===== src/rtl/hyperbus_arbiter_pkg.sv =====
// Shared definitions for the two-port HyperBus arbiter: FSM encodings, controller word/mask
// width relation and the default gap/timeout settings.
package hyperbus_arbiter_pkg;

  // Controller WIDTH; one arbiter word carries two controller beats.
  localparam int unsigned CtrlWidth      = 8;
  localparam int unsigned DwDefault      = 2 * CtrlWidth;
  localparam int unsigned AwDefault      = 32;
  localparam int unsigned LenWDefault    = 8;
  localparam int unsigned GapDefault     = 4;
  localparam int unsigned TimeoutDefault = 255;

  typedef logic [1:0] state_t;

  localparam state_t StIdle = 2'd0;
  localparam state_t StXfer = 2'd1;
  localparam state_t StDone = 2'd2;
  localparam state_t StGap  = 2'd3;

  // One mask bit per byte of a controller data word.
  function automatic int unsigned mask_w(input int unsigned dw);
    return dw / 8;
  endfunction

endpackage


===== src/rtl/hyperbus_arbiter_if.sv =====
// Requester and controller-side signal bundle of the arbiter. The slave modport is the
// arbiter's view; the master modport is the view of whatever drives the requesters/controller.
interface hyperbus_arbiter_if #(
  parameter int unsigned DW    = hyperbus_arbiter_pkg::DwDefault,
  parameter int unsigned AW    = hyperbus_arbiter_pkg::AwDefault,
  parameter int unsigned LEN_W = hyperbus_arbiter_pkg::LenWDefault
);
  import hyperbus_arbiter_pkg::*;

  localparam int unsigned MW = mask_w(DW);

  // Requester 0
  logic             m0_req;
  logic             m0_we;
  logic [AW-1:0]    m0_adr;
  logic [LEN_W-1:0] m0_len;
  logic             m0_reg;
  logic [DW-1:0]    m0_wdat;
  logic [MW-1:0]    m0_wmask;
  logic             m0_wready;
  logic [DW-1:0]    m0_rdat;
  logic             m0_rvalid;
  logic             m0_done;
  logic             m0_err;

  // Requester 1
  logic             m1_req;
  logic             m1_we;
  logic [AW-1:0]    m1_adr;
  logic [LEN_W-1:0] m1_len;
  logic             m1_reg;
  logic [DW-1:0]    m1_wdat;
  logic [MW-1:0]    m1_wmask;
  logic             m1_wready;
  logic [DW-1:0]    m1_rdat;
  logic             m1_rvalid;
  logic             m1_done;
  logic             m1_err;

  // Controller side
  logic [AW-1:0]    hb_adr_o;
  logic [DW-1:0]    hb_dat_o;
  logic [MW-1:0]    hb_mask_o;
  logic             hb_reg_o;
  logic             hb_wrq_o;
  logic             hb_rrq_o;
  logic [DW-1:0]    hb_dat_i;
  logic             hb_ready_i;
  logic             hb_valid_i;

  modport slave (
    input  m0_req, m0_we, m0_adr, m0_len, m0_reg, m0_wdat, m0_wmask,
    output m0_wready, m0_rdat, m0_rvalid, m0_done, m0_err,
    input  m1_req, m1_we, m1_adr, m1_len, m1_reg, m1_wdat, m1_wmask,
    output m1_wready, m1_rdat, m1_rvalid, m1_done, m1_err,
    output hb_adr_o, hb_dat_o, hb_mask_o, hb_reg_o, hb_wrq_o, hb_rrq_o,
    input  hb_dat_i, hb_ready_i, hb_valid_i
  );

  modport master (
    output m0_req, m0_we, m0_adr, m0_len, m0_reg, m0_wdat, m0_wmask,
    input  m0_wready, m0_rdat, m0_rvalid, m0_done, m0_err,
    output m1_req, m1_we, m1_adr, m1_len, m1_reg, m1_wdat, m1_wmask,
    input  m1_wready, m1_rdat, m1_rvalid, m1_done, m1_err,
    input  hb_adr_o, hb_dat_o, hb_mask_o, hb_reg_o, hb_wrq_o, hb_rrq_o,
    output hb_dat_i, hb_ready_i, hb_valid_i
  );

endinterface


===== src/rtl/hyperbus_rr_pick.sv =====
// Two-input round-robin selector: a lone requester wins, on a tie the one not granted last wins.
module hyperbus_rr_pick (
  input  logic [1:0] req_i,
  input  logic       last_grant_i,
  output logic       grant_o,
  output logic       any_o
);

  always_comb begin
    grant_o = last_grant_i;
    unique case (req_i)
      2'b01:   grant_o = 1'b0;
      2'b10:   grant_o = 1'b1;
      2'b11:   grant_o = ~last_grant_i;
      default: grant_o = last_grant_i;
    endcase
  end

  assign any_o = |req_i;

endmodule


===== src/rtl/hyperbus_arbiter.sv =====
// Two-requester arbiter and burst sequencer in front of the HyperBus controller: round-robin
// grant, fixed-length wrq/rrq bursts, data steering, post-burst gap and stall timeout.
module hyperbus_arbiter
  import hyperbus_arbiter_pkg::*;
#(
  parameter int unsigned DW         = DwDefault,
  parameter int unsigned AW         = AwDefault,
  parameter int unsigned LEN_W      = LenWDefault,
  parameter int unsigned GAP_CYCLES = GapDefault,
  parameter int unsigned TIMEOUT    = TimeoutDefault
) (
  input logic               clk,
  input logic               rstn,
  hyperbus_arbiter_if.slave bus
);

  localparam int unsigned MW = mask_w(DW);
  localparam int unsigned TW = $clog2(TIMEOUT + 1);
  localparam int unsigned GW = $clog2(GAP_CYCLES + 1);

  // Requester fields gathered into index-by-port form
  logic [1:0]       req;
  logic [1:0]       we;
  logic [1:0]       rg;
  logic [AW-1:0]    adr   [2];
  logic [LEN_W-1:0] len   [2];
  logic [DW-1:0]    wdat  [2];
  logic [MW-1:0]    wmask [2];

  assign req      = {bus.m1_req, bus.m0_req};
  assign we       = {bus.m1_we, bus.m0_we};
  assign rg       = {bus.m1_reg, bus.m0_reg};
  assign adr[0]   = bus.m0_adr;
  assign adr[1]   = bus.m1_adr;
  assign len[0]   = bus.m0_len;
  assign len[1]   = bus.m1_len;
  assign wdat[0]  = bus.m0_wdat;
  assign wdat[1]  = bus.m1_wdat;
  assign wmask[0] = bus.m0_wmask;
  assign wmask[1] = bus.m1_wmask;

  state_t           state_q, state_d;
  logic             grant_q, grant_d;
  logic             last_q, last_d;
  logic             err_q, err_d;
  logic [LEN_W-1:0] cnt_q, cnt_d;
  logic [TW-1:0]    tmo_q, tmo_d;
  logic [GW-1:0]    gap_q, gap_d;

  logic pick;
  logic any;

  hyperbus_rr_pick u_pick (
    .req_i        (req),
    .last_grant_i (last_q),
    .grant_o      (pick),
    .any_o        (any)
  );

  logic in_xfer;
  logic wr_x;
  logic rd_x;
  logic step;
  logic last_word;
  logic fin;

  assign in_xfer   = (state_q == StXfer);
  assign wr_x      = in_xfer & we[grant_q];
  assign rd_x      = in_xfer & ~we[grant_q];
  assign step      = (wr_x & bus.hb_ready_i) | (rd_x & bus.hb_valid_i);
  assign last_word = (LEN_W'(cnt_q + 1'b1) == len[grant_q]);
  // Final word: the request has to fall in the very cycle it is accepted.
  assign fin       = step & last_word;

  always_comb begin
    state_d = state_q;
    grant_d = grant_q;
    last_d  = last_q;
    err_d   = err_q;
    cnt_d   = cnt_q;
    tmo_d   = tmo_q;
    gap_d   = gap_q;
    unique case (state_q)
      StIdle: begin
        if (any) begin
          grant_d = pick;
          last_d  = pick;
          cnt_d   = '0;
          tmo_d   = '0;
          if (len[pick] == '0) begin
            state_d = StDone;
            err_d   = 1'b1;
          end else begin
            state_d = StXfer;
            err_d   = 1'b0;
          end
        end
      end
      StXfer: begin
        if (step) begin
          cnt_d = LEN_W'(cnt_q + 1'b1);
          tmo_d = '0;
          if (last_word) state_d = StDone;
        end else begin
          tmo_d = TW'(tmo_q + 1'b1);
          // Stalls during the controller's latency phase count too.
          if (tmo_q == TW'(TIMEOUT - 1)) begin
            state_d = StDone;
            err_d   = 1'b1;
          end
        end
      end
      StDone: begin
        state_d = StGap;
        gap_d   = '0;
      end
      StGap: begin
        gap_d = GW'(gap_q + 1'b1);
        if (gap_q == GW'(GAP_CYCLES - 1)) state_d = StIdle;
      end
      default: state_d = StIdle;
    endcase
  end

  always_ff @(posedge clk) begin
    if (!rstn) begin
      state_q <= StIdle;
      grant_q <= 1'b0;
      last_q  <= 1'b1;
      err_q   <= 1'b0;
      cnt_q   <= '0;
      tmo_q   <= '0;
      gap_q   <= '0;
    end else begin
      state_q <= state_d;
      grant_q <= grant_d;
      last_q  <= last_d;
      err_q   <= err_d;
      cnt_q   <= cnt_d;
      tmo_q   <= tmo_d;
      gap_q   <= gap_d;
    end
  end

  logic done;
  assign done = (state_q == StDone);

  assign bus.hb_adr_o  = adr[grant_q];
  assign bus.hb_dat_o  = wdat[grant_q];
  assign bus.hb_reg_o  = rg[grant_q];
  assign bus.hb_mask_o = wr_x ? wmask[grant_q] : '1;
  assign bus.hb_wrq_o  = wr_x & ~fin;
  assign bus.hb_rrq_o  = rd_x & ~fin;

  assign bus.m0_wready = wr_x & ~grant_q & bus.hb_ready_i;
  assign bus.m1_wready = wr_x & grant_q & bus.hb_ready_i;
  assign bus.m0_rvalid = rd_x & ~grant_q & bus.hb_valid_i;
  assign bus.m1_rvalid = rd_x & grant_q & bus.hb_valid_i;
  assign bus.m0_rdat   = bus.hb_dat_i;
  assign bus.m1_rdat   = bus.hb_dat_i;
  assign bus.m0_done   = done & ~grant_q;
  assign bus.m1_done   = done & grant_q;
  assign bus.m0_err    = done & ~grant_q & err_q;
  assign bus.m1_err    = done & grant_q & err_q;

endmodule


===== src/flat_wrapper.sv =====
// flat-port wrapper written by rule: the top's interface ports become plain ports
module hyperbus_arbiter_flat import hyperbus_arbiter_pkg::*;
#(
  parameter int unsigned DW         = DwDefault,
  parameter int unsigned AW         = AwDefault,
  parameter int unsigned LEN_W      = LenWDefault,
  parameter int unsigned GAP_CYCLES = GapDefault,
  parameter int unsigned TIMEOUT    = TimeoutDefault
)
  (clk, rstn, bus_m0_req, bus_m0_we, bus_m0_adr, bus_m0_len, bus_m0_reg, bus_m0_wdat, bus_m0_wmask, bus_m0_wready, bus_m0_rdat, bus_m0_rvalid, bus_m0_done, bus_m0_err, bus_m1_req, bus_m1_we, bus_m1_adr, bus_m1_len, bus_m1_reg, bus_m1_wdat, bus_m1_wmask, bus_m1_wready, bus_m1_rdat, bus_m1_rvalid, bus_m1_done, bus_m1_err, bus_hb_adr_o, bus_hb_dat_o, bus_hb_mask_o, bus_hb_reg_o, bus_hb_wrq_o, bus_hb_rrq_o, bus_hb_dat_i, bus_hb_ready_i, bus_hb_valid_i);
  hyperbus_arbiter_if #(.DW(DW), .AW(AW), .LEN_W(LEN_W)) bus_i ();
  input logic clk;
  input logic rstn;
  input wire logic [$bits(bus_i.m0_req)-1:0] bus_m0_req;
  input wire logic [$bits(bus_i.m0_we)-1:0] bus_m0_we;
  input wire logic [$bits(bus_i.m0_adr)-1:0] bus_m0_adr;
  input wire logic [$bits(bus_i.m0_len)-1:0] bus_m0_len;
  input wire logic [$bits(bus_i.m0_reg)-1:0] bus_m0_reg;
  input wire logic [$bits(bus_i.m0_wdat)-1:0] bus_m0_wdat;
  input wire logic [$bits(bus_i.m0_wmask)-1:0] bus_m0_wmask;
  output wire logic [$bits(bus_i.m0_wready)-1:0] bus_m0_wready;
  output wire logic [$bits(bus_i.m0_rdat)-1:0] bus_m0_rdat;
  output wire logic [$bits(bus_i.m0_rvalid)-1:0] bus_m0_rvalid;
  output wire logic [$bits(bus_i.m0_done)-1:0] bus_m0_done;
  output wire logic [$bits(bus_i.m0_err)-1:0] bus_m0_err;
  input wire logic [$bits(bus_i.m1_req)-1:0] bus_m1_req;
  input wire logic [$bits(bus_i.m1_we)-1:0] bus_m1_we;
  input wire logic [$bits(bus_i.m1_adr)-1:0] bus_m1_adr;
  input wire logic [$bits(bus_i.m1_len)-1:0] bus_m1_len;
  input wire logic [$bits(bus_i.m1_reg)-1:0] bus_m1_reg;
  input wire logic [$bits(bus_i.m1_wdat)-1:0] bus_m1_wdat;
  input wire logic [$bits(bus_i.m1_wmask)-1:0] bus_m1_wmask;
  output wire logic [$bits(bus_i.m1_wready)-1:0] bus_m1_wready;
  output wire logic [$bits(bus_i.m1_rdat)-1:0] bus_m1_rdat;
  output wire logic [$bits(bus_i.m1_rvalid)-1:0] bus_m1_rvalid;
  output wire logic [$bits(bus_i.m1_done)-1:0] bus_m1_done;
  output wire logic [$bits(bus_i.m1_err)-1:0] bus_m1_err;
  output wire logic [$bits(bus_i.hb_adr_o)-1:0] bus_hb_adr_o;
  output wire logic [$bits(bus_i.hb_dat_o)-1:0] bus_hb_dat_o;
  output wire logic [$bits(bus_i.hb_mask_o)-1:0] bus_hb_mask_o;
  output wire logic [$bits(bus_i.hb_reg_o)-1:0] bus_hb_reg_o;
  output wire logic [$bits(bus_i.hb_wrq_o)-1:0] bus_hb_wrq_o;
  output wire logic [$bits(bus_i.hb_rrq_o)-1:0] bus_hb_rrq_o;
  input wire logic [$bits(bus_i.hb_dat_i)-1:0] bus_hb_dat_i;
  input wire logic [$bits(bus_i.hb_ready_i)-1:0] bus_hb_ready_i;
  input wire logic [$bits(bus_i.hb_valid_i)-1:0] bus_hb_valid_i;
  assign bus_i.m0_req = bus_m0_req;
  assign bus_i.m0_we = bus_m0_we;
  assign bus_i.m0_adr = bus_m0_adr;
  assign bus_i.m0_len = bus_m0_len;
  assign bus_i.m0_reg = bus_m0_reg;
  assign bus_i.m0_wdat = bus_m0_wdat;
  assign bus_i.m0_wmask = bus_m0_wmask;
  assign bus_m0_wready = bus_i.m0_wready;
  assign bus_m0_rdat = bus_i.m0_rdat;
  assign bus_m0_rvalid = bus_i.m0_rvalid;
  assign bus_m0_done = bus_i.m0_done;
  assign bus_m0_err = bus_i.m0_err;
  assign bus_i.m1_req = bus_m1_req;
  assign bus_i.m1_we = bus_m1_we;
  assign bus_i.m1_adr = bus_m1_adr;
  assign bus_i.m1_len = bus_m1_len;
  assign bus_i.m1_reg = bus_m1_reg;
  assign bus_i.m1_wdat = bus_m1_wdat;
  assign bus_i.m1_wmask = bus_m1_wmask;
  assign bus_m1_wready = bus_i.m1_wready;
  assign bus_m1_rdat = bus_i.m1_rdat;
  assign bus_m1_rvalid = bus_i.m1_rvalid;
  assign bus_m1_done = bus_i.m1_done;
  assign bus_m1_err = bus_i.m1_err;
  assign bus_hb_adr_o = bus_i.hb_adr_o;
  assign bus_hb_dat_o = bus_i.hb_dat_o;
  assign bus_hb_mask_o = bus_i.hb_mask_o;
  assign bus_hb_reg_o = bus_i.hb_reg_o;
  assign bus_hb_wrq_o = bus_i.hb_wrq_o;
  assign bus_hb_rrq_o = bus_i.hb_rrq_o;
  assign bus_i.hb_dat_i = bus_hb_dat_i;
  assign bus_i.hb_ready_i = bus_hb_ready_i;
  assign bus_i.hb_valid_i = bus_hb_valid_i;
  hyperbus_arbiter #(.DW(DW), .AW(AW), .LEN_W(LEN_W), .GAP_CYCLES(GAP_CYCLES), .TIMEOUT(TIMEOUT)) u_core (.clk(clk), .rstn(rstn), .bus(bus_i));
endmodule

===== config.mk =====
export PLATFORM = asap7
export DESIGN_NAME = hyperbus_arbiter_flat
export DESIGN_NICKNAME = d
export VERILOG_FILES = /design/src/rtl/hyperbus_arbiter_pkg.sv /design/src/rtl/hyperbus_arbiter_if.sv /design/src/rtl/hyperbus_rr_pick.sv /design/src/rtl/hyperbus_arbiter.sv /design/src/flat_wrapper.sv
export SDC_FILE = /design/constraint.sdc
export NUM_CORES = 1
export LEC_CHECK = 0
export ABC_AREA = 1
export BUFFER_PORTS_ARGS = -buffer_cell BUFx2_ASAP7_75t_R
export CORE_ASPECT_RATIO = 0.5
export CORE_MARGIN = 1.2
export CORE_UTILIZATION = 43
export CORNER = BC
export CTS_BUF_LIST = BUFx16f_ASAP7_75t_R
export CTS_CLUSTER_SIZE = 24
export DETAILED_ROUTE_END_ITERATION = 10
export GPL_TIMING_DRIVEN = 0
export PLACE_DENSITY_LB_ADDON = 0.12
export SYNTH_ARGS = -nofsm -noshare
export SYNTH_HDL_FRONTEND = slang
export SYNTH_SLANG_ARGS = --single-unit
export TNS_END_PERCENT = 5

===== constraint.sdc =====
# times in ps, capacitances in fF
create_clock -name clk -period 250 [get_ports clk]
set_clock_uncertainty 10 [all_clocks]
set_input_delay 12.5 -clock clk [delete_from_list [all_inputs] [get_ports clk]]
set_output_delay 12.5 -clock clk [all_outputs]
set_load 1 [all_outputs]

# --- Yosys cells after proc, flatten, opt, wreduce, memory -nomap -nowiden ---
# Index checks and enable logic that the tools add are counted.
word_totals:
  output_inout_bits: 93
  ff_bits: 24
  word_cells: 104
classes:
  n_mux: 39
  eq_ne: 16
  n_lt_le_gt_ge: 3
  bitwise_logic: 26
  reduce_logical: 10
  n_addsub: 3
ops:
  columns: ["op", "n"]
  rows:
  - ["32-bit two-way mux", 3]
  - ["8-bit two-way mux", 9]
  - ["16-bit two-way mux", 3]
  - ["8-bit case mux with 2 select lines", 2]
  - ["2-bit two-way mux", 10]
  - ["1-bit bitwise AND", 19]
  - ["8-bit by 1-bit adder with 8-bit output, second input constant", 2]
  - ["2-bit equality test, second input constant", 4]
  - ["8-bit equality test", 1]
  - ["8-bit equality test, second input constant", 1]
  - ["8-bit logical NOT", 1]
  - ["1-bit two-way mux", 8]
  - ["2-bit case mux with 4 select lines", 1]
  - ["4-bit AND reduction", 2]
  - ["2-bit != test, second input constant", 3]
  - ["3-bit != test, second input constant", 2]
  - ["3-bit case mux with 2 select lines", 1]
  - ["2-bit by 1-bit equality test with 1-bit output, second input constant", 2]
  - ["2-bit greater-or-equal comparator, second input constant", 2]
  - ["2-bit by 1-bit != test with 1-bit output, second input constant", 2]
  - ["1-bit inverter", 4]
  - ["1-bit inverter with 2-bit output", 2]
  - ["2-bit AND reduction", 2]
  - ["2-bit nonzero test", 2]
  - ["other kinds (9)", 9]

# --- Logic depth before layout (Yosys ltp) ---
# Gate-level depths: netlist (run 1).
logic_depth:
  ltp_word: 10
  depth_mapped: 12
  ltp_nobuf: 12

# --- Modules after synthesis ---
# Synthesis (run 1) repeated with hierarchy kept, for this count alone.
unflattened:
  hier_cells: 393
  hier_area_um2: 40.372
by_module_without_submodules:
  columns: ["module", "n_inst", "cells_each", "seq_area_each_um2", "area_per_inst_um2"]
  rows:
  - ["hyperbus_arbiter", 1, 389, 6.998, 39.905]
  - ["hyperbus_rr_pick", 1, 4, 0.000, 0.467]

# --- Worst setup path after synthesis (run 1) ---
# OpenSTA, ideal clock, no wires.
synth_path:
  kind: "register to register"
  start: "register u_core.cnt_q[0]"
  end: "register u_core.state_q[0]"
  required_time_ps: 225.0
  path_stages_with_launch: 10
  arrival_ps: 202.5
  period_less_slack_ps: 227.5
  slack_ps: 22.5
  cell_sequence: "DFFHQNx1 NOR2x2 NAND2x2 NOR3x2 XOR2x2 XOR2x2 NAND2x1 OAI21x1 NAND2x1 OA21x2"
synth_via:
  elab_chain_len: 4
synth_lines:
  columns: ["item", "line_no", "rtl"]
  rows:
  - ["start: declaration", "hyperbus_arbiter.sv:46", "logic [LEN_W-1:0] cnt_q, cnt_d;"]
  - ["start signal: assignment", "hyperbus_arbiter.sv:139", "cnt_q <= cnt_d;"]
  - ["8-bit by 1-bit adder with 8-bit output", "hyperbus_arbiter.sv:71", "assign last_word = (LEN_W'(cnt_q + 1'b1) == len[grant_q]);"]
  - ["8-bit equality test", "hyperbus_arbiter.sv:71", null]
  - ["3-bit != test (no line)", null, null]
  - ["4-bit AND reduction (no line)", null, null]
  - ["end signal: assignment", "hyperbus_arbiter.sv:127", "state_q <= StIdle;"]
  - ["end signal: assignment", "hyperbus_arbiter.sv:135", "state_q <= state_d;"]
  - ["end: declaration", "hyperbus_arbiter.sv:42", "state_t state_q, state_d;"]
# No other way between the ends.
# A chain may end at the register's enable or synchronous reset.

# --- Final worst setup path (run 1) ---
layout_path:
  start: "register u_core.grant_q"
  end: "output port bus_hb_rrq_o"
layout_via:
  elab_chain_len: 9
  word_cells_on_any_way: 16
  cone_classes: "eq/ne (1); mux (5); bitwise (10)"
layout_lines:
  columns: ["item", "line_no", "rtl"]
  rows:
  - ["start: declaration", "hyperbus_arbiter.sv:43", "logic grant_q, grant_d;"]
  - ["start signal: assignment", "hyperbus_arbiter.sv:136", "grant_q <= grant_d;"]
  - ["1-bit two-way mux (not written as such) (2 in a row)", "hyperbus_arbiter.sv:68, hyperbus_arbiter.sv:69", null]
  - ["1-bit inverter", "hyperbus_arbiter.sv:69", "assign rd_x = in_xfer & ~we[grant_q];"]
  - ["1-bit bitwise AND", "hyperbus_arbiter.sv:69", null]
  - ["1-bit bitwise AND", "hyperbus_arbiter.sv:70", "assign step = (wr_x & bus.hb_ready_i) | (rd_x & bus.hb_valid_i);"]
  - ["1-bit OR", "hyperbus_arbiter.sv:70", null]
  - ["1-bit bitwise AND", "hyperbus_arbiter.sv:73", "assign fin = step & last_word;"]
  - ["1-bit inverter", "hyperbus_arbiter.sv:153", "assign bus.hb_rrq_o = rd_x & ~fin;"]
  - ["1-bit bitwise AND *", "hyperbus_arbiter.sv:153", null]
  - ["end: declaration", "flat_wrapper.sv:43", "output wire logic [$bits(bus_i.hb_rrq_o)-1:0] bus_hb_rrq_o;"]
# Every way passes the cells marked *; elsewhere a longest branch is shown, timed or not. The select of a mux whose other input is x is not followed.

==> results of run 1 <==
[layer usage]
layer	global-route usage, %	wire (um)	vias up
M5	8.55	198	0
M6	0	0	0
M3	18.5	517	339
M4	4.96	185	171
M7	0	0	-
M1	-	-	1703
M2	22.0	464	1970
[worst max-delay path: cells and delay by family, from the launching register on]
family / cells / cell delay [ps]
simple gates: 7 / 81
xor+xnor: 1 / 25
flops: 1 / 41
compound gates: 1 / 18
buf+inv: 3 / 41
[layout by cell type (no fill, tap or decap), drive strengths merged, types with 2 or more instances in the layout]
master    n
NAND3     3
BUF     287
INV      47
XNOR2     3
XOR2      7
AOI21     8
OR2       3
DFFHQN   24
NOR2     36
AND2     72
NAND2    25
OA211     5
OAI21    10
OA21     10
AND4      2
AND3     14
AO32      7
AO21     58
OR4       4
[what timing repair did]
item	4_1_cts	5_1_grt
setup endpoints to repair	3	4
resized for setup	10	2
pin swaps	8	7
setup buffers	15	3
[worst paths after layout]
check | start | to | slack, ps | cells after the start
setup reg to reg | u_core.grant_q | u_core.tmo_q[7] | 7 | 14
hold / removal | rstn | u_core.err_q | 0.4 | 3
setup / recovery | u_core.grant_q | bus_hb_rrq_o | -9 | 12
hold reg to reg | u_core.last_q | u_core.last_q | 28 | 1
[flip-flops by register name (all words and copies together) (netlist names)]
name and flops:
u_core.cnt_q 8, u_core.tmo_q 8, u_core.gap_q 3, u_core.state_q 2, u_core.err_q 1, u_core.grant_q 1, u_core.last_q 1
[cell type report]
cell class,instances,share of cell area (%)
Timing Repair Buffer,236,29.6
Multi-Input combinational cell,271,45.0
Buffer,48,6.09
Sequential cell,24,11.7
Tap cell,48,2.34
Clock buffer,3,1.61
Inverter,47,3.66
[stage by stage]
step	cells	total power, uW
after global routing	677	1160
after global placement	656	904
final	677	1110
after detailed placement	656	908
after CTS	674	1110
after floorplan	390	712
[cells by family (layout without fill, tap and decap cells)]
kind of cell           count (synthesis)  count (layout)  synth area share (%)
AND/OR/NAND/NOR                      160             160                  38.3
AO/OA/AOI/OAI                        101             101                  25.4
XOR/XNOR                              10              10                  4.13
flip-flops                            24              24                  17.7
buffers and inverters                 95             334                  14.5
[where the power goes]
group | switching, uW | leakage [uW] | internal, uW
clock | 51.8 | 0.000978 | 110
sequential | 18.2 | 0.00399 | 185
combinational | 354 | 0.0362 | 397
total | 424 | 0.0412 | 691
==> flow_metrics.py, run 1 <==
metrics = {
    "layout": {
        "design_area_um2": 59.8,
        "area_growth_pct": 51.1,
        "n_antenna_cell": 0,
        "multi_input_area_um2": 26.9,
        "final-seq-area_um2": 7.03,
        "drive_gt1_share_pct": 63.8,
        "final_util_pct": 68.4,
        "nNetsFinal": 773,
        "fillers": 496,
    },
    "logic_synthesis": {
        "yosysMostFrequentCell": "AND2x2",
        "synth_top_cell_area_share_pct": 17.7,
        "synthTopCellsByArea": "DFFHQNx1 (18%), AND2x2 (15%), AO21x1 (13%)",
        "syn_area_um2": 39.6,
        "syn_nets": 532,
        "yosysSeqAreaShare_pct": 17.7,
        "synth_cells": 390,
        "yosysTopAreaCell": "DFFHQNx1",
        "synth.avg_cell_area_um2": 0.102,
        "yosysUniqueCellTypes": 32,
        "ys_top_cells_by_count": "AND2x2 (70), AO21x1 (58), BUFx2 (45), INVx1 (44), NOR2x1 (29)",
        "async_reset_ff_share_pct": 0,
        "ys_warn_count": 1,
        "ys_seq_elements": 24,
        "synthFlopType": "DFFHQNx1",
    },
    "sta": {
        "fin_crit_ps": 259,
        "drv_slew": 0,
        "holdWs_ps": 0.350,
        "rsz0062_at_grt": "yes",
        "hold_viol": 0,
        "worstMarginPinSlew_ps": 45.6,
        "timing.fmax_mhz": 3860,
        "post-route-period-util_pct": 104,
        "fin_ws_ps": -9.20,
        "relSlewSlack_pct": 85.8,
        "finalSetupTns_ps": -18.1,
        "setup-violations-final": 2,
    },
    "placed_design": {
        "port_buffers": 218,
        "pre_cts_ws_ps": 3.00,
        "dp_hpwl_um": 1200,
        "placed_cell_area_um2": 56.9,
        "routabilityCongestion": 0.587,
    },
    "setup_path": {
        "cp-start-kind": "register",
        "crit_top_cell": "NOR2x1",
        "crit_required_ps": 228,
        "critPathCaptureType": "primary output",
        "slowest_stage": "DFFHQNx1",
        "crit_type": "reg2out",
        "path_max_fanout": 5,
        "path_cells": "BUFx6f -> BUFx6f -> NOR2x1 -> AO21x1 -> XOR2x2 -> NOR2x1 -> NAND2x1 -> NOR2x1 -> NAND2x1 -> OR2x2 -> AND2x2 -> BUFx3",
        "max_stage_delay_ps": 41,
        "arrival_ps": 237,
    },
    "grt": {
        "grt_pass1_vias": 3995,
        "gr-total-overflow": 0,
        "grt_use_total_pct": 10.9,
        "grt_start_max_net_pins": 13,
        "grt_pass1_wl_um": 2070,
    },
    "power": {
        "leakage_uw": 0.0412,
        "p_per_area_nw_per_um2": 18600,
        "ir_worst_vdd_mv": 4.94,
    },
    "floorplan": {
        "core-area_um2": 87.5,
        "row_count": 24,
        "start_util_pct": 45.3,
        "die_w_um": 16.0,
        "die_h_um": 9.18,
        "die-area_um2": 147,
        "ios": 235,
    },
    "outcome": {
        "failed_checks": "negative setup slack",
        "status": "finished with violations",
    },
    "clocking": {
        "clkTransAtPathRegs_ps": 9,
        "root_buffer": "BUFx16f",
        "htreeDepth": 1,
        "clockBufferDepth": 2,
        "tritoncts": "built",
        "cts_buffers": 3,
        "cts_sinks": 24,
        "clkLatencyLatePin_ps": 29,
        "ctsHoldBuffers": 0,
    },
    "route": {
        "drc": 0,
        "drtPass1Iterations": 3,
        "routed_wl_um": 1370,
        "drt_iter0_markers": 64,
        "vias": 4183,
        "routedWlPerCell_um": 2.02,
        "drtAntennaViolNets": 0,
        "viasPerCell": 6.18,
    },
    "run": {
        "cap_violations": 0,
    },
    "worst_hold_path": {
        "hold_class": "in2reg",
    },
}
Power figures use the tool's default switching activity.
==> run 2, diff against run 1 <==
CORE_MARGIN = unset   (was 1.2)
RECOVER_POWER = 100   (was unset)
SETUP_SLACK_MARGIN = 30.0   (was unset)
==> flow_metrics.py, run 2 (synthesis results as in run 1) <==
metrics = {
    "grt": {
        "grt_start_max_net_pins": 14,
        "grt_pass1_wl_um": 1950,
        "grt_use_total_pct": 11.2,
        "gr-total-overflow": 0,
        "grt_pass1_vias": 3900,
    },
    "power": {
        "leakage_uw": 0.0403,
        "ir_worst_vdd_mv": 8.07,
        "p_per_area_nw_per_um2": 18200,
    },
    "sta": {
        "setup-violations-final": 2,
        "finalSetupTns_ps": -17.5,
        "drv_slew": 0,
        "timing.fmax_mhz": 3860,
        "relSlewSlack_pct": 85.6,
        "rsz0062_at_grt": "yes",
        "worstMarginPinSlew_ps": 46.0,
        "post-route-period-util_pct": 104,
        "fin_ws_ps": -8.93,
        "hold_viol": 0,
        "fin_crit_ps": 259,
    },
    "route": {
        "routedWlPerCell_um": 1.94,
        "wl_m2_um": 433,
        "drtPass1Iterations": 3,
        "wl_m3_um": 502,
        "viasPerCell": 6.11,
        "vias": 4133,
        "drc": 0,
        "route.m4.wl_um": 199,
        "drt_iter0_markers": 77,
        "routed_wl_um": 1310,
        "drtAntennaViolNets": 0,
    },
    "clocking": {
        "root_buffer": "BUFx16f",
        "htreeDepth": 1,
        "cts_sinks": 24,
        "clkTransAtPathRegs_ps": 9,
        "cts_buffers": 3,
        "clkLatencyLatePin_ps": 30,
        "tritoncts": "built",
        "clockBufferDepth": 2,
    },
    "run": {
        "cap_violations": 0,
    },
    "outcome": {
        "failed_checks": "negative setup slack",
        "status": "finished with violations",
    },
    "setup_path": {
        "path_max_fanout": 5,
        "path_cells": "BUFx6f -> NAND2x1 -> NAND2x1 -> XOR2x2 -> NAND2x1 -> NOR2x1 -> NAND2x1 -> NOR2x1 -> NAND2x1 -> OR2x2 -> AND2x2 -> BUFx2",
        "crit_type": "reg2out",
        "cp_num_buf_inv": 2,
        "critPathCaptureType": "primary output",
        "crit_required_ps": 228,
        "crit_top_cell": "NAND2x1",
        "arrival_ps": 236,
        "cp-start-kind": "register",
        "slowest_stage": "DFFHQNx2",
        "path_delay_family": "simple AND/OR/NAND/NOR gates",
        "crit_path_start": "u_core.grant_q",
        "r2r-start": "u_core.grant_q",
        "max_stage_delay_ps": 52,
    },
    "worst_hold_path": {
        "hold_class": "in2reg",
        "worstHoldStart": "bus_m0_req",
    },
    "placed_design": {
        "routabilityCongestion": 0.606,
        "port_buffers": 218,
        "dp_hpwl_um": 1150,
        "placed_cell_area_um2": 56.9,
        "placed_cells": 656,
    },
    "layout": {
        "reg_top3": "u_core.cnt_q: 8 flops, u_core.tmo_q: 8 flops, u_core.gap_q: 3 flops",
        "nNetsFinal": 771,
        "design_area_um2": 59.4,
        "final_util_pct": 67.9,
        "drive_gt1_share_pct": 63.7,
        "final_common_cell": "BUFx2",
        "area_growth_pct": 50.1,
        "n_antenna_cell": 0,
        "stdcell_count": 676,
        "most-common-layout-cells": "BUFx2 (266), AND2x2 (71), AO21x1 (58)",
    },
    "floorplan": {
        "ios": 235,
        "core-area_um2": 87.5,
        "start_util_pct": 45.3,
        "row_count": 24,
        "die-area_um2": 137,
        "die_h_um": 8.78,
        "die_w_um": 15.6,
    },
}
## run 2: cell types whose count changed in the layout (fill, tap and decap cells not counted), sizes merged
cell,previous run,this run
INV,47,48
BUF,287,285
## run 2: stage by stage
stage          setup slack [ps]  power (uW)  hold WS, ps
5_1_grt                   -13.5        1120         1.78
3_3_place_gp               11.4         903         28.0
3_5_place_dp               11.1         905         28.3
6_report                  -8.93        1080         1.01
4_1_cts                   -6.09        1100        0.146
2_1_floorplan              29.6         713         13.1
## run 2: repair_timing
action / CTS / global route
resized for setup: 14 / 7
hold endpoints to repair: 2 / 0
setup buffers: 11 / 2
pin swaps: 25 / 17
gates cloned: 1 / 0
endpoints found under the setup margin: 65 / 67
hold buffers: 2 / 0
## run 2: path summary, 6_finish.rpt
path	end	slack, ps	cells past startpoint
max	bus_hb_wrq_o	-9	12
min	u_core.last_q	1	3
max reg2reg	u_core.tmo_q[1]	0.2	11
min reg2reg	u_core.last_q	29	1
## run 2: power breakdown
| group | internal, uW | total, uW | switching (uW) |
|---|---|---|---|
| Combinational | 374 | 714 | 341 |
| Sequential | 185 | 205 | 20.0 |
| Clock | 111 | 164 | 53.7 |
## run 2: worst reg2reg max path, delay by kind of cell (launching register included)
family | cells | stage delay [ps]
buf+inv | 3 | 50
simple gates | 6 | 93
compound gates | 2 | 41
flops | 1 | 52
## run 2: per-layer routing
layer / GRT usage, % / part of all wire (%)
M2: 22.9 / 33
M3: 19.1 / 38
M4: 5.49 / 15
M5: 8.30 / 14
M6: 0 / 0
M7: 0 / 0
## run 2: layout make-up
class / instances / area, um^2
Fill cell: 544 / 28.1
Multi-Input combinational cell: 271 / 26.8
Timing Repair Buffer: 234 / 17.3
Sequential cell: 24 / 7.04
Buffer: 48 / 3.66
Inverter: 47 / 2.16
Tap cell: 48 / 1.40
Clock buffer: 3 / 0.962
Clock inverter: 1 / 0.0437
==> run 3, diff against run 2 <==
ABC_AREA = unset   (was 1)
CORE_UTILIZATION = 42   (was 43)
SLEW_MARGIN = 20   (was unset)
==> flow_metrics.py, run 3 <==
metrics = {
    "outcome": {
        "status": "finished with violations",
        "failed_checks": "negative setup slack",
    },
    "setup_path": {
        "crit_type": "reg2out",
        "cp_num_buf_inv": 2,
        "cp-start-kind": "register",
        "path_cells": "BUFx6f -> AND2x4 -> AO21x1 -> XNOR2x2 -> XNOR2x2 -> OR4x2 -> OR2x6 -> AND2x4 -> BUFx6f",
        "arrival_ps": 253,
        "path_delay_family": "simple AND/OR/NAND/NOR gates",
        "r2r-start": "u_core.grant_q",
        "slowest_stage": "DFFHQNx2",
        "max_stage_delay_ps": 49,
        "path_max_fanout": 6,
        "regToRegSetupSlack_ps": -3,
        "crit_required_ps": 228,
        "critPathCaptureType": "primary output",
        "rr_worst_depth": 10,
        "worstReg2RegEnd": "u_core.state_q[1]",
    },
    "run": {
        "cap_violations": 0,
    },
    "layout": {
        "stdcell_count": 636,
        "final_common_cell": "BUFx2",
        "most-common-layout-cells": "BUFx2 (259), AO21x1 (68), AND2x2 (63)",
        "reg_top3": "u_core.cnt_q: 8 flops, u_core.tmo_q: 8 flops, u_core.gap_q: 3 flops",
        "nNetsFinal": 731,
        "n_antenna_cell": 0,
        "fillers": 553,
        "drive_gt1_share_pct": 68.0,
        "area_growth_pct": 53.6,
    },
    "sta": {
        "worstMarginPinSlew_ps": 42.5,
        "hold_viol": 0,
        "setup-violations-final": 3,
        "relSlewSlack_pct": 86.7,
        "post-route-period-util_pct": 110,
        "fin_ws_ps": -25.6,
        "timing.fmax_mhz": 3630,
        "fin_crit_ps": 276,
        "drv_slew": 0,
        "rsz0062_at_grt": "yes",
    },
    "logic_synthesis": {
        "synth-xor-area-share_pct": 6.95,
        "yosys.area_share.simple_pct": 32.5,
        "synth.avg_cell_area_um2": 0.105,
        "synth_cells": 354,
        "yosysSeqAreaShare_pct": 18.8,
        "yosysMostFrequentCell": "AO21x1",
        "syn_area_um2": 37.2,
        "synth_compound_area_share_pct": 28.7,
        "synthTopCellsByArea": "DFFHQNx1 (19%), AO21x1 (16%), AND2x2 (16%)",
        "yosysTopAreaCell": "DFFHQNx1",
        "synthFlopType": "DFFHQNx1",
        "async_reset_ff_share_pct": 0,
        "synth_top_cell_area_share_pct": 18.8,
        "synth_comb_area_leader": "simple AND/OR/NAND/NOR gates",
        "syn_nets": 496,
        "yosysUniqueCellTypes": 32,
        "ys_top_cells_by_count": "AO21x1 (69), AND2x2 (66), BUFx2 (45), DFFHQNx1 (24), INVx1 (23)",
        "synth-adder-area-share_pct": 0,
        "ys_warn_count": 1,
        "ys_seq_elements": 24,
    },
    "worst_hold_path": {
        "whs_path_depth": 3,
        "hold_class": "in2reg",
        "min_to": "u_core.tmo_q[6]",
        "worstHoldStart": "rstn",
    },
    "grt": {
        "grt_use_total_pct": 10.6,
        "grt_pass1_vias": 3862,
        "grt_pass1_wl_um": 1810,
        "grt_start_max_net_pins": 15,
        "gr-total-overflow": 0,
    },
    "clocking": {
        "clkTransAtPathRegs_ps": 9,
        "clockBufferDepth": 2,
        "cts_buffers": 3,
        "cts_sinks": 24,
        "root_buffer": "BUFx16f",
        "tritoncts": "built",
        "clkLatencyLatePin_ps": 30,
        "htreeDepth": 1,
    },
    "power": {
        "leakage_uw": 0.0407,
        "p_per_area_nw_per_um2": 13900,
        "ir_worst_vdd_mv": 4.69,
    },
    "route": {
        "drt_iter0_markers": 84,
        "drtPass1Iterations": 4,
        "vias": 4002,
        "viasPerCell": 6.29,
        "routedWlPerCell_um": 1.91,
        "drc": 0,
        "routed_wl_um": 1210,
        "drtAntennaViolNets": 0,
    },
    "placed_design": {
        "routabilityCongestion": 0.617,
        "dp_hpwl_um": 1050,
        "placed_cells": 620,
        "port_buffers": 218,
        "pre_cts_ws_ps": -16.3,
    },
    "floorplan": {
        "start_util_pct": 43.3,
        "die_h_um": 8.65,
        "die-area_um2": 132,
        "core-area_um2": 85.7,
        "die_w_um": 15.3,
        "ios": 235,
        "row_count": 24,
    },
}
[run 3: cell types whose count changed after synthesis, sizes merged, moves of 4 or more]
cell	delta
NOR2	-30
INV	-24
OR3	+16
NAND2	-13
AO21	+12
XNOR2	+8
AOI21	-7
AND2	-5
AO32	-5
OR2	+4
[run 3: metrics by stage]
stage | utilization [%] | hold slack [ps] | power, uW | instance area [um^2] | TNS [ps]
3_5_place_dp | 63.5 | 31.8 | 606 | 54.4 | -45.7
3_3_place_gp | 63.5 | 31.6 | 604 | 54.4 | -41.8
2_1_floorplan | - | 6.39 | 474 | 37.1 | 0
6_report | 66.6 | 0.928 | 791 | 57.1 | -53.5
5_1_grt | 66.6 | 4.64 | 814 | 57.1 | -84.7
4_1_cts | 66.5 | 2.54 | 793 | 57.0 | -52.8
[run 3: timing repair]
action	in CTS	in global routing
gates resized for setup	28	10
setup buffers	8	4
hold buffers	0	0
setup endpoints to repair	53	55
pin swaps	10	4
[run 3: how the worst max path moves through the flow]
stage | from | endpoint | cells after the start
2_1_floorplan | u_core.cnt_q[1] | u_core.state_q[1] | 9
3_3_place_gp | u_core.grant_q | bus_hb_rrq_o | 9
3_5_place_dp | u_core.grant_q | bus_hb_rrq_o | 9
4_1_cts | u_core.grant_q | bus_hb_rrq_o | 9
5_1_grt | u_core.grant_q | bus_hb_rrq_o | 9
6_report | u_core.grant_q | bus_hb_rrq_o | 9
[run 3: worst reg2reg max path, delay by kind of cell, from the launching register on]
kind,cells,stage delay [ps]
AOI/OAI and AO/OA,3,41
buffers and inverters,2,34
and+or+nand+nor,3,65
DFF,1,49
xor gates and xnor gates,2,47
[run 3: report_power, final]
part | internal [uW] | switching [uW] | total (uW)
Combinational | 262 | 176 | 438
Clock | 112 | 58.0 | 170
Sequential | 169 | 14.1 | 183
[run 3: cells by family (layout without fill, tap and decap cells)]
group,after synthesis,count (layout)
DFF,24,24
xor gates and xnor gates,16,16
buffers and inverters,73,307
AOI/OAI and AO/OA,108,108
and+or+nand+nor,133,133
[run 3: layout make-up]
type | count | area (um^2) | share of cell area (%)
timing repair buffer | 230 | 17.1 | 29.9
multi-input combinational | 257 | 25.6 | 44.8
inverter | 23 | 1.05 | 1.84
buffer | 50 | 3.92 | 6.87
tap | 48 | 1.40 | 2.45
clock buffer | 3 | 0.962 | 1.69
clock inverter | 1 | 0.0729 | 0.128
sequential | 24 | 7.01 | 12.3
[run 3: metal layers]
layer	up-vias	global-route usage [%]	routed length, um
M1	1632	-	-
M2	1888	21.4	399
M3	317	19.2	499
M4	165	4.04	162
M5	0	7.65	153
M6	0	0	0
M7	-	0	0
